<file path="src/rtl/mem_arbiter.sv">
// Two-requester (I-cache / D-cache) arbiter in front of a single-port memory.
// Tie resolution: define ARB_RR_EN for round-robin, otherwise D has fixed priority.
module mem_arbiter (
    input  logic        clock,
    input  logic        reset,
    input  logic        i_strobe,
    input  logic        i_rw,
    input  logic [31:0] i_address,
    output logic        i_ready,
    output logic [31:0] i_data_out,
    input  logic        d_strobe,
    input  logic        d_rw,
    input  logic [31:0] d_address,
    input  logic [31:0] d_data_in,
    output logic        d_ready,
    output logic [31:0] d_data_out,
    output logic        mem_enable,
    output logic        mem_read,
    output logic        mem_write,
    output logic [11:0] mem_address,
    output logic [31:0] mem_data_in,
    input  logic [31:0] mem_data_out,
    input  logic        mem_ready,
    output logic        arb_timeout
);

    typedef enum logic [1:0] {
        IDLE   = 2'd0,
        BUSY_I = 2'd1,
        BUSY_D = 2'd2
    } state_t;

    state_t      r_state;
    state_t      w_next;
    logic        w_grant_i;
    logic        w_grant_d;
    logic        w_busy;
    logic        r_rw;
    logic [11:0] r_addr;
    logic [31:0] r_data;
    logic [7:0]  r_wait;
    logic        r_timeout;
    logic        w_unused;

    assign w_unused = &{1'b0, i_address[31:12], d_address[31:12]};

`ifdef ARB_RR_EN
    logic r_last_d;  // 1 when D received the most recent grant

    always_ff @(posedge clock or posedge reset) begin
        if (reset)
            r_last_d <= 1'b0;
        else if (w_grant_d)
            r_last_d <= 1'b1;
        else if (w_grant_i)
            r_last_d <= 1'b0;
    end
`endif

    always_comb begin
        w_grant_i = 1'b0;
        w_grant_d = 1'b0;
        if (r_state == IDLE) begin
            if (i_strobe && d_strobe) begin
`ifdef ARB_RR_EN
                w_grant_d = ~r_last_d;
                w_grant_i = r_last_d;
`else
                w_grant_d = 1'b1;
`endif
            end else begin
                w_grant_i = i_strobe;
                w_grant_d = d_strobe;
            end
        end
    end

    always_ff @(posedge clock or posedge reset) begin
        if (reset)
            r_state <= IDLE;
        else
            r_state <= w_next;
    end

    always_comb begin
        w_next = r_state;
        case (r_state)
            IDLE: begin
                if (w_grant_d)
                    w_next = BUSY_D;
                else if (w_grant_i)
                    w_next = BUSY_I;
            end
            BUSY_I, BUSY_D: begin
                if (mem_ready)
                    w_next = IDLE;
            end
            default: w_next = IDLE;
        endcase
    end

    always_ff @(posedge clock or posedge reset) begin
        if (reset) begin
            r_rw   <= 1'b1;
            r_addr <= '0;
            r_data <= '0;
        end else if (w_grant_d) begin
            r_rw   <= d_rw;
            r_addr <= d_address[11:0];
            r_data <= d_data_in;
        end else if (w_grant_i) begin
            r_rw   <= i_rw;
            r_addr <= i_address[11:0];
            r_data <= '0;
        end
    end

    // Flag rises on the same edge the saturating counter reaches 255.
    always_ff @(posedge clock or posedge reset) begin
        if (reset) begin
            r_wait    <= '0;
            r_timeout <= 1'b0;
        end else if (w_grant_i || w_grant_d) begin
            r_wait <= '0;
        end else if (w_busy && !mem_ready && (r_wait != 8'hFF)) begin
            r_wait <= r_wait + 8'd1;
            if (r_wait == 8'hFE)
                r_timeout <= 1'b1;
        end
    end

    always_comb begin
        w_busy      = (r_state == BUSY_I) || (r_state == BUSY_D);
        mem_enable  = w_busy;
        mem_read    = w_busy ? r_rw : 1'b1;
        mem_write   = w_busy & ~r_rw;
        mem_address = r_addr;
        mem_data_in = r_data;
        i_ready     = mem_ready & (r_state == BUSY_I);
        d_ready     = mem_ready & (r_state == BUSY_D);
        i_data_out  = mem_data_out;
        d_data_out  = mem_data_out;
        arb_timeout = r_timeout;
    end

endmodule

</file>
<file path="config.mk">
export PLATFORM = ihp-sg13g2
export DESIGN_NAME = mem_arbiter
export DESIGN_NICKNAME = d
export VERILOG_FILES = /design/src/rtl/mem_arbiter.sv
export SDC_FILE = /design/constraint.sdc
export NUM_CORES = 1
export LEC_CHECK = 0
export ABC_CLOCK_PERIOD_IN_PS = 1300
export BUFFER_PORTS_ARGS = -buffer_cell sg13g2_buf_4
export CAP_MARGIN = 20
export CORE_MARGIN = 20
export CORE_UTILIZATION = 37
export DETAILED_ROUTE_END_ITERATION = 12
export MAX_ROUTING_LAYER = Metal4
export PLACE_DENSITY_LB_ADDON = 0.3
export SETUP_SLACK_MARGIN = 0.4
export SLEW_MARGIN = 20
export SYNTH_ARGS = -nofsm -noshare
export SYNTH_HDL_FRONTEND = slang
export SYNTH_SLANG_ARGS = --single-unit
</file>
<file path="constraint.sdc">
create_clock -name clock -period 1.3 [get_ports clock]
set_input_delay 0.195 -clock clock [delete_from_list [all_inputs] [get_ports clock]]
set_output_delay 0.195 -clock clock [all_outputs]
set_load 0.01 [all_outputs]
</file>
==> results of run 1 <==
cell usage after synthesis:
cell type / count / area, um^2
o21ai_1: 24 / 218
xor2_1: 2 / 29.0
and2_1: 4 / 36.3
nor2_2: 2 / 21.8
nand2_2: 1 / 10.9
nand2b_1: 11 / 99.8
nor2_1: 9 / 65.3
buf_2: 6 / 54.4
inv_1: 39 / 212
nor3_1: 7 / 63.5
buf_1: 65 / 472
a22oi_1: 33 / 358
nand4_1: 2 / 21.8
nor4_1: 1 / 10.9
and4_1: 1 / 14.5
nand3_1: 2 / 18.1
nand2_1: 18 / 131
and3_1: 1 / 12.7
buf_4: 2 / 29.0
a21oi_2: 1 / 14.5
dfrbpq_1: 56 / 2740
xnor2_1: 5 / 72.6
a21oi_1: 2 / 18.1
a21o_1: 5 / 63.5
buf_8: 3 / 70.8
or2_1: 1 / 9.07
nor2b_2: 1 / 12.7
mux2_1: 6 / 109
critical path: stages (launching register included):
cell	delay, ns
dfrbpq_2	0.21
xnor2_1	0.11
inv_2	0.06
buf_2	0.09
buf_8	0.07
state kept, by name, summed over array words and instances (netlist names):
register	cells
arb_timeout	1
mem_address	12
r_wait	8
r_state	2
mem_data_in	32
r_rw	1
area by class of cell:
type,instances,area [um^2]
Fill cell,721,6070
Sequential cell,56,2750
Timing Repair Buffer,169,2500
Multi-Input combinational cell,139,1460
Inverter,39,220
Clock buffer,9,131
placed cells by master, fill, tap and decap left out, types with 6 or more instances in the layout:
master,n
buf_8,22
dfrbpq_1,54
mux2_1,6
buf_2,8
inv_1,35
a22oi_1,33
nand2b_1,11
o21ai_1,24
nand2_1,17
buf_4,122
nor2_1,8
buf_1,24
power by group:
group | internal [W] | switching (W)
logic | 0.00144 | 0.000894
registers | 0.00324 | 0.000267
clock network | 0.000255 | 0.000347
stage by stage:
stage / setup slack (ns) / instance area [um^2] / cells / util, % / hold WS, ns
3_5_place_dp: 0.232 / 6290 / 379 / 47.9 / 0.279
6_report: 0.320 / 7050 / 412 / 53.7 / 0.130
4_1_cts: 0.283 / 6840 / 405 / 52.1 / 0.122
2_1_floorplan: 0.415 / 5000 / 310 / - / 0.262
5_1_grt: 0.254 / 7050 / 412 / 53.7 / 0.110
3_3_place_gp: 0.244 / 6290 / 379 / 47.9 / 0.277
what timing repair did:
action / 4_1_cts / 5_1_grt
setup endpoints to repair: 58 / 59
resized for setup: 45 / 18
setup buffers: 17 / 7
pin swaps: 12 / 43
worst max-delay path by stage:
stage	endpoint	slack, ns	cells past startpoint
2_1_floorplan	arb_timeout$_DFFE_PP0P_	0.41	1
3_3_place_gp	mem_data_in[2]$_DFFE_PP0P_	0.24	7
3_5_place_dp	mem_data_in[7]$_DFFE_PP0P_	0.23	7
4_1_cts	mem_write	0.28	5
5_1_grt	mem_data_in[3]$_DFFE_PP0P_	0.25	8
6_report	mem_enable	0.32	4
kinds of logic after synthesis:
group | Yosys count
compound gates | 65
xor+xnor | 7
buf+inv | 115
flops | 56
mux | 6
simple gates | 61
layer usage:
layer | routed length, um | vias to the layer above | GRT usage, %
Metal1 | - | 1201 | -
Metal5 | 0 | - | -
Metal3 | 4420 | 33 | 8.76
Metal2 | 6570 | 1010 | 16.6
Metal4 | 98 | 0 | 0.0952
==> metrics.md, run 1 <==
| Metric | Value |
|---|---|
| Status | `complete, no violations` |
| First-pass detailed-route iteration total | `4` |
| Layout area overhead | `41.2%` |
| Syn. warnings | `1` |
| Synthesized net count | `445` |
| Ant. Diodes | `0` |
| CTS H-tree depth | `3` |
| Worst Max-Slew Pin Slew | `0.232 ns` |
| Ports | `249` |
| Min-delay src | `d_data_in[4]` |
| Die width | `156 um` |
| Initial core utilization | `38.1%` |
| DIE AREA | `about 24000 um^2` |
| Global-route wire length before repair | `16500 um` |
| Unrepaired setup endpoints after global routing | `yes` |
| IO Port Bufs | `112` |
| Clock transition at path regs | `0.05 ns` |
| CTS tree | `built` |
| Via count | `around 2200` |
| Post-DP HPWL | `8920 um` |
| Simple-Gate Fraction of Synth Area | `10.6%` |
| PwrDens | `914 nW/um^2` |
| RR Startpoint | `r_wait[0]$_DFFE_PP0P_` |
| Setup Skew | `0.00409 ns` |
| CTS root buf | `buf_4` |
| Cells after Synth | `between 300 and 400` |
| GRT Total Usage | `about 8.5%` |
| XOR/XNOR Fraction of Synth Area | `2.04%` |
| Vias per std cell | `approximately 5.4` |
| Final setup fails | `0` |
| CP startpoint | `r_state[1]$_DFFE_PP0P_` |
| Routed WL per cell | `26.9 um` |
| Final Power | `0.00644 W` |
| Hold Fails Final Rpt | `0` |
| Skew-Pair Late Insertion Delay | `0.23 ns` |
| Sequential-to-total area share from yosys stat | `a little over half` |
| Antenna violations before repair | `0` |
| WP data arrival | `approximately 0.8 ns` |
| Max IR drop VDD | `between 15 and 20 mV` |
| Final WL | `between 10000 and 15000 um` |
| Post-route clock period utilization | `75.4%` |
| Worst r2r path cells | `5` |
| Worst Hold Depth | `3` |
| # Max-Cap Violations | `0` |
| GR Overflow Total | `0` |
| Compound-Gate Fraction of Synth Area | `13.5%` |
| Initial detailed-routing violation count | `86` |
| Max Slew Vio Count | `0` |
| Hold worst-path end | `mem_data_in[4]$_DFFE_PP0P_` |
| DRC | `0` |
| Syn avg cell area | `about 16 um^2` |
| Pin count of the biggest net entering global routing | `9` |
| CORE AREA | `13100 um^2` |
| Taps Inserted | `0` |
| # hold bufs at CTS | `0` |
| Post-synthesis mux area share | `around 2.2%` |
| Worst R2R End | `r_wait[6]$_DFFE_PP0P_` |
| # rows | `30` |
| Clk buf depth | `2` |
| Combinational family with the most area after synthesis | `buffers and inverters` |
| CP endpoint kind | `output port` |
| Vias in the first global route | `2457` |
| Crit path max fanout | `4` |
| Synth unique cells | `28` |
| #FFs+latches synth | `56` |
| Fmax | `1020 MHz` |
| Final nets | `549` |
| Worst R2R Setup Slack | `0.32 ns` |
| Synthesized area | `4990 um^2` |
| CP required | `1.11 ns` |
| Layout cell share with drive strength beyond 1 | `between 40% and 50%` |
| WS Path Type | `reg -> out` |
| Min cycle time layout | `0.980 ns` |
| Final setup TNS | `0 ns` |
| Leak Pwr | `444 nW` |
| Die Y | `156 um` |
| Critical Path Source Type | `flop` |
| Max transition margin | `~91%` |
| CTS sink cnt | `56` |
| Worst Hold Class | `in -> reg` |
| Antenna Nets Post-Route | `0` |
| Pins over their fanout limit | `0` |
| Final GP Congestion | `0.684` |
| CTS buffer count | `9` |
Note: power is estimated with default switching activity, not from simulation.
==> run 2, diff against run 1 <==
--- a/config.mk
+++ b/config.mk
@@ -5,7 +5,8 @@
 export SDC_FILE = /design/constraint.sdc
 export NUM_CORES = 1
 export LEC_CHECK = 0
-export ABC_CLOCK_PERIOD_IN_PS = 1300
+export ABC_AREA = 1
+export ABC_CLOCK_PERIOD_IN_PS = 900
 export BUFFER_PORTS_ARGS = -buffer_cell sg13g2_buf_4
 export CAP_MARGIN = 20
 export CORE_MARGIN = 20
==> constraint.sdc (replaced) <==
create_clock -name clock -period 0.9 [get_ports clock]
set_input_delay 0.135 -clock clock [delete_from_list [all_inputs] [get_ports clock]]
set_output_delay 0.135 -clock clock [all_outputs]
set_load 0.01 [all_outputs]
==> metrics.md, run 2 <==
| Metric | Value |
|---|---|
| Status | `finished with violations` |
| Failing checks | `setup timing` |
| Max IR drop VDD | `25.5 mV` |
| Area leader, netlist | `dfrbpq_1` |
| Critical Path Source Type | `flop` |
| CTS sink cnt | `56` |
| CTS tree | `built` |
| Worst Hold Class | `in -> reg` |
| Die width | `about 160 um` |
| Worst R2R End | `r_state[1]$_DFFE_PP0P_` |
| Layout area overhead | `69.4%` |
| Post-synth top area share | `54.4%` |
| CTS buffer count | `9` |
| PwrDens | `1520 nW/um^2` |
| Vias per std cell | `5.02` |
| Cells after Synth | `approximately 350` |
| Critical path cell sequence | `buf_1, buf_8, inv_2, nor3_2, buf_4` |
| Vias in the first global route | `about 2700` |
| Post-synthesis mux area share | `0%` |
| Hold_ws | `0.0541 ns` |
| Final WL | `about 13000 um` |
| CP startpoint | `r_state[0]$_DFFE_PP0P_` |
| CP required | `0.76 ns` |
| GR Overflow Total | `0` |
| Synth cell count leaders | `buf_1, nand2_1, o21ai_1, dfrbpq_1, inv_1` |
| Main synth FF type | `dfrbpq_1` |
| Commonest non-fill, non-tap cells in the layout | `buf_1, buf_4, o21ai_1, buf_8, dfrbpq_2` |
| Worst r2r path cells | `8` |
| Synthesized net count | `488` |
| Unrepaired setup endpoints after global routing | `yes` |
| Max transition margin | `90.9%` |
| Global-route wire length before repair | `18900 um` |
| Sequential-to-total area share from yosys stat | `54.4%` |
| Ant. Diodes | `0` |
| Antenna Nets Post-Route | `0` |
| Post-route setup slack | `-0.0888 ns` |
| Pins over their fanout limit | `0` |
| FILL cells | `~640` |
| Finished Cell Area | `8540 um^2` |
| Initial detailed-routing violation count | `~120` |
| # rows | `30` |
| GRT Total Usage | `9.77%` |
| #FFs+latches synth | `56` |
| XOR/XNOR Fraction of Synth Area | `1.15%` |
| Placement Cell Area | `6740 um^2` |
| Final Core Density | `64.8%` |
| Taps Inserted | `0` |
| WP buf/inv | `4` |
| Final GP Congestion | `0.660` |
| Routed WL per cell | `around 24 um` |
| Layout cell share with drive strength beyond 1 | `a little over half` |
| Syn. warnings | `1` |
| First-pass detailed-route iteration total | `4` |
| CP endpoint kind | `output port` |
| Simple-Gate Fraction of Synth Area | `15.1%` |
| Worst Hold Depth | `3` |
| Hold Fails Final Rpt | `0` |
| Post-DP HPWL | `about 9300 um` |
| Skew-Pair Late Insertion Delay | `0.24 ns` |
| CP max-delay cell | `dfrbpq_2` |
| Initial core utilization | `a little under two fifths` |
| Max Slew Vio Count | `0` |
| Via count | `2615` |
| Antenna violations before repair | `0` |
| Metal4 wire len | `between 300 and 400 um` |
| Commonest non-fill, non-tap cell in the layout | `buf_1` |
| CP top delay family | `buffers and inverters` |
| Crit path max fanout | `3` |
| Crit-path max cell delay | `0.21 ns` |
| Syn avg cell area | `~14 um^2` |
| Metal2 wire length | `7240 um` |
| Hold worst-path end | `mem_address[11]$_DFFE_PP0P_` |
| Synthesized area | `5040 um^2` |
| Compound-Gate Fraction of Synth Area | `12.3%` |
| DRC | `0` |
| Final setup TNS | `-0.827 ns` |
| IO Port Bufs | `between 100 and 150` |
| Setup Skew | `~0.010 ns` |
| WP data arrival | `between 0.8 and 0.9 ns` |
| DIE AREA | `24600 um^2` |
| Clk buf depth | `2` |
| Worst R2R Setup Slack | `-0.07 ns` |
| WS Path Type | `reg -> out` |
| Synth top area cells | `dfrbpq_1, buf_1, o21ai_1` |
| Worst Max-Slew Pin Slew | `0.229 ns` |
| Max reg flops | `32` |
| CTS root buf | `buf_4` |
| Leak Pwr | `~380 nW` |
| CTS H-tree depth | `3` |
| Pin count of the biggest net entering global routing | `9` |
| Synth unique cells | `23` |
| Fmax | `approximately 1000 MHz` |
| Post-route clock period utilization | `110%` |
| Die Y | `157 um` |
| RR Startpoint | `r_state[0]$_DFFE_PP0P_` |
| Final nets | `651` |
| CORE AREA | `roughly 13000 um^2` |
| Min cycle time layout | `roughly 0.99 ns` |
| Ports | `~250` |
| Combinational family with the most area after synthesis | `buffers and inverters` |
| Clock transition at path regs | `0.06 ns` |
| Min-delay src | `d_address[11]` |
| # Max-Cap Violations | `0` |
| Count leader, synth | `buf_1` |
| Metal3 routed WL | `5130 um` |
| Final setup fails | `21` |
| # hold bufs at CTS | `0` |
run 2: final cells by class:
class	instances	area, um^2	area share (%)
repair buffers	229	3540	41.5
flip-flops and latches	56	2830	33.1
multi-input cells	169	1660	19.4
inverters	51	327	3.82
clock buffers	16	181	2.12
run 2: metrics by stage:
stage,worst slack [ns],std cells,total power [W]
after floorplan,0.0518,353,0.00728
after global placement,-0.0413,435,0.00897
after detailed placement,-0.0761,435,0.00905
after CTS,-0.0821,507,0.0126
after global routing,-0.150,521,0.0136
final,-0.0888,521,0.0130
run 2: worst max path at each step:
| stage | endpoint | cells after the start |
|---|---|---|
| after detailed placement | mem_data_in[11]$_DFFE_PP0P_ | 6 |
| after floorplan | r_wait[4]$_DFFE_PP0P_ | 7 |
| final | i_ready | 5 |
| after global placement | mem_data_in[10]$_DFFE_PP0P_ | 6 |
| after global routing | i_ready | 5 |
| after CTS | mem_read | 5 |
run 2: cell families (layout without fill, tap and decap cells):
group,Yosys count,after routing
DFF,56,56
AOI/OAI and AO/OA,68,68
and+or+nand+nor,97,97
xor gates and xnor gates,4,4
buffers and inverters,128,296
run 2: worst register-to-register path: cells and delay by family (launching register included):
kind	cells	stage delay, ns
buffers and inverters	4	0.31
flip-flops	1	0.21
AO/OA/AOI/OAI	2	0.13
XOR/XNOR	1	0.11
AND/OR/NAND/NOR	1	0.07
run 2: metal layers:
layer | vias up | GRT usage [%] | part of all wire [%]
Metal4 | 0 | 0.132 | 2.4
Metal5 | - | - | 0
Metal3 | 61 | 10.2 | 40
Metal1 | 1414 | - | -
Metal2 | 1140 | 18.9 | 57
run 2: report_power, final:
part           internal, W  total [W]  switching, W
registers          0.00503    0.00555      0.000524
logic              0.00416    0.00644       0.00228
clock network     0.000457    0.00101      0.000555
total              0.00964     0.0130       0.00336
run 2: repair_timing:
action                                  CTS  global route
setup buffers                            56            14
pin swaps                                22            17
resized for setup                       151            13
endpoints found under the setup margin  106           106
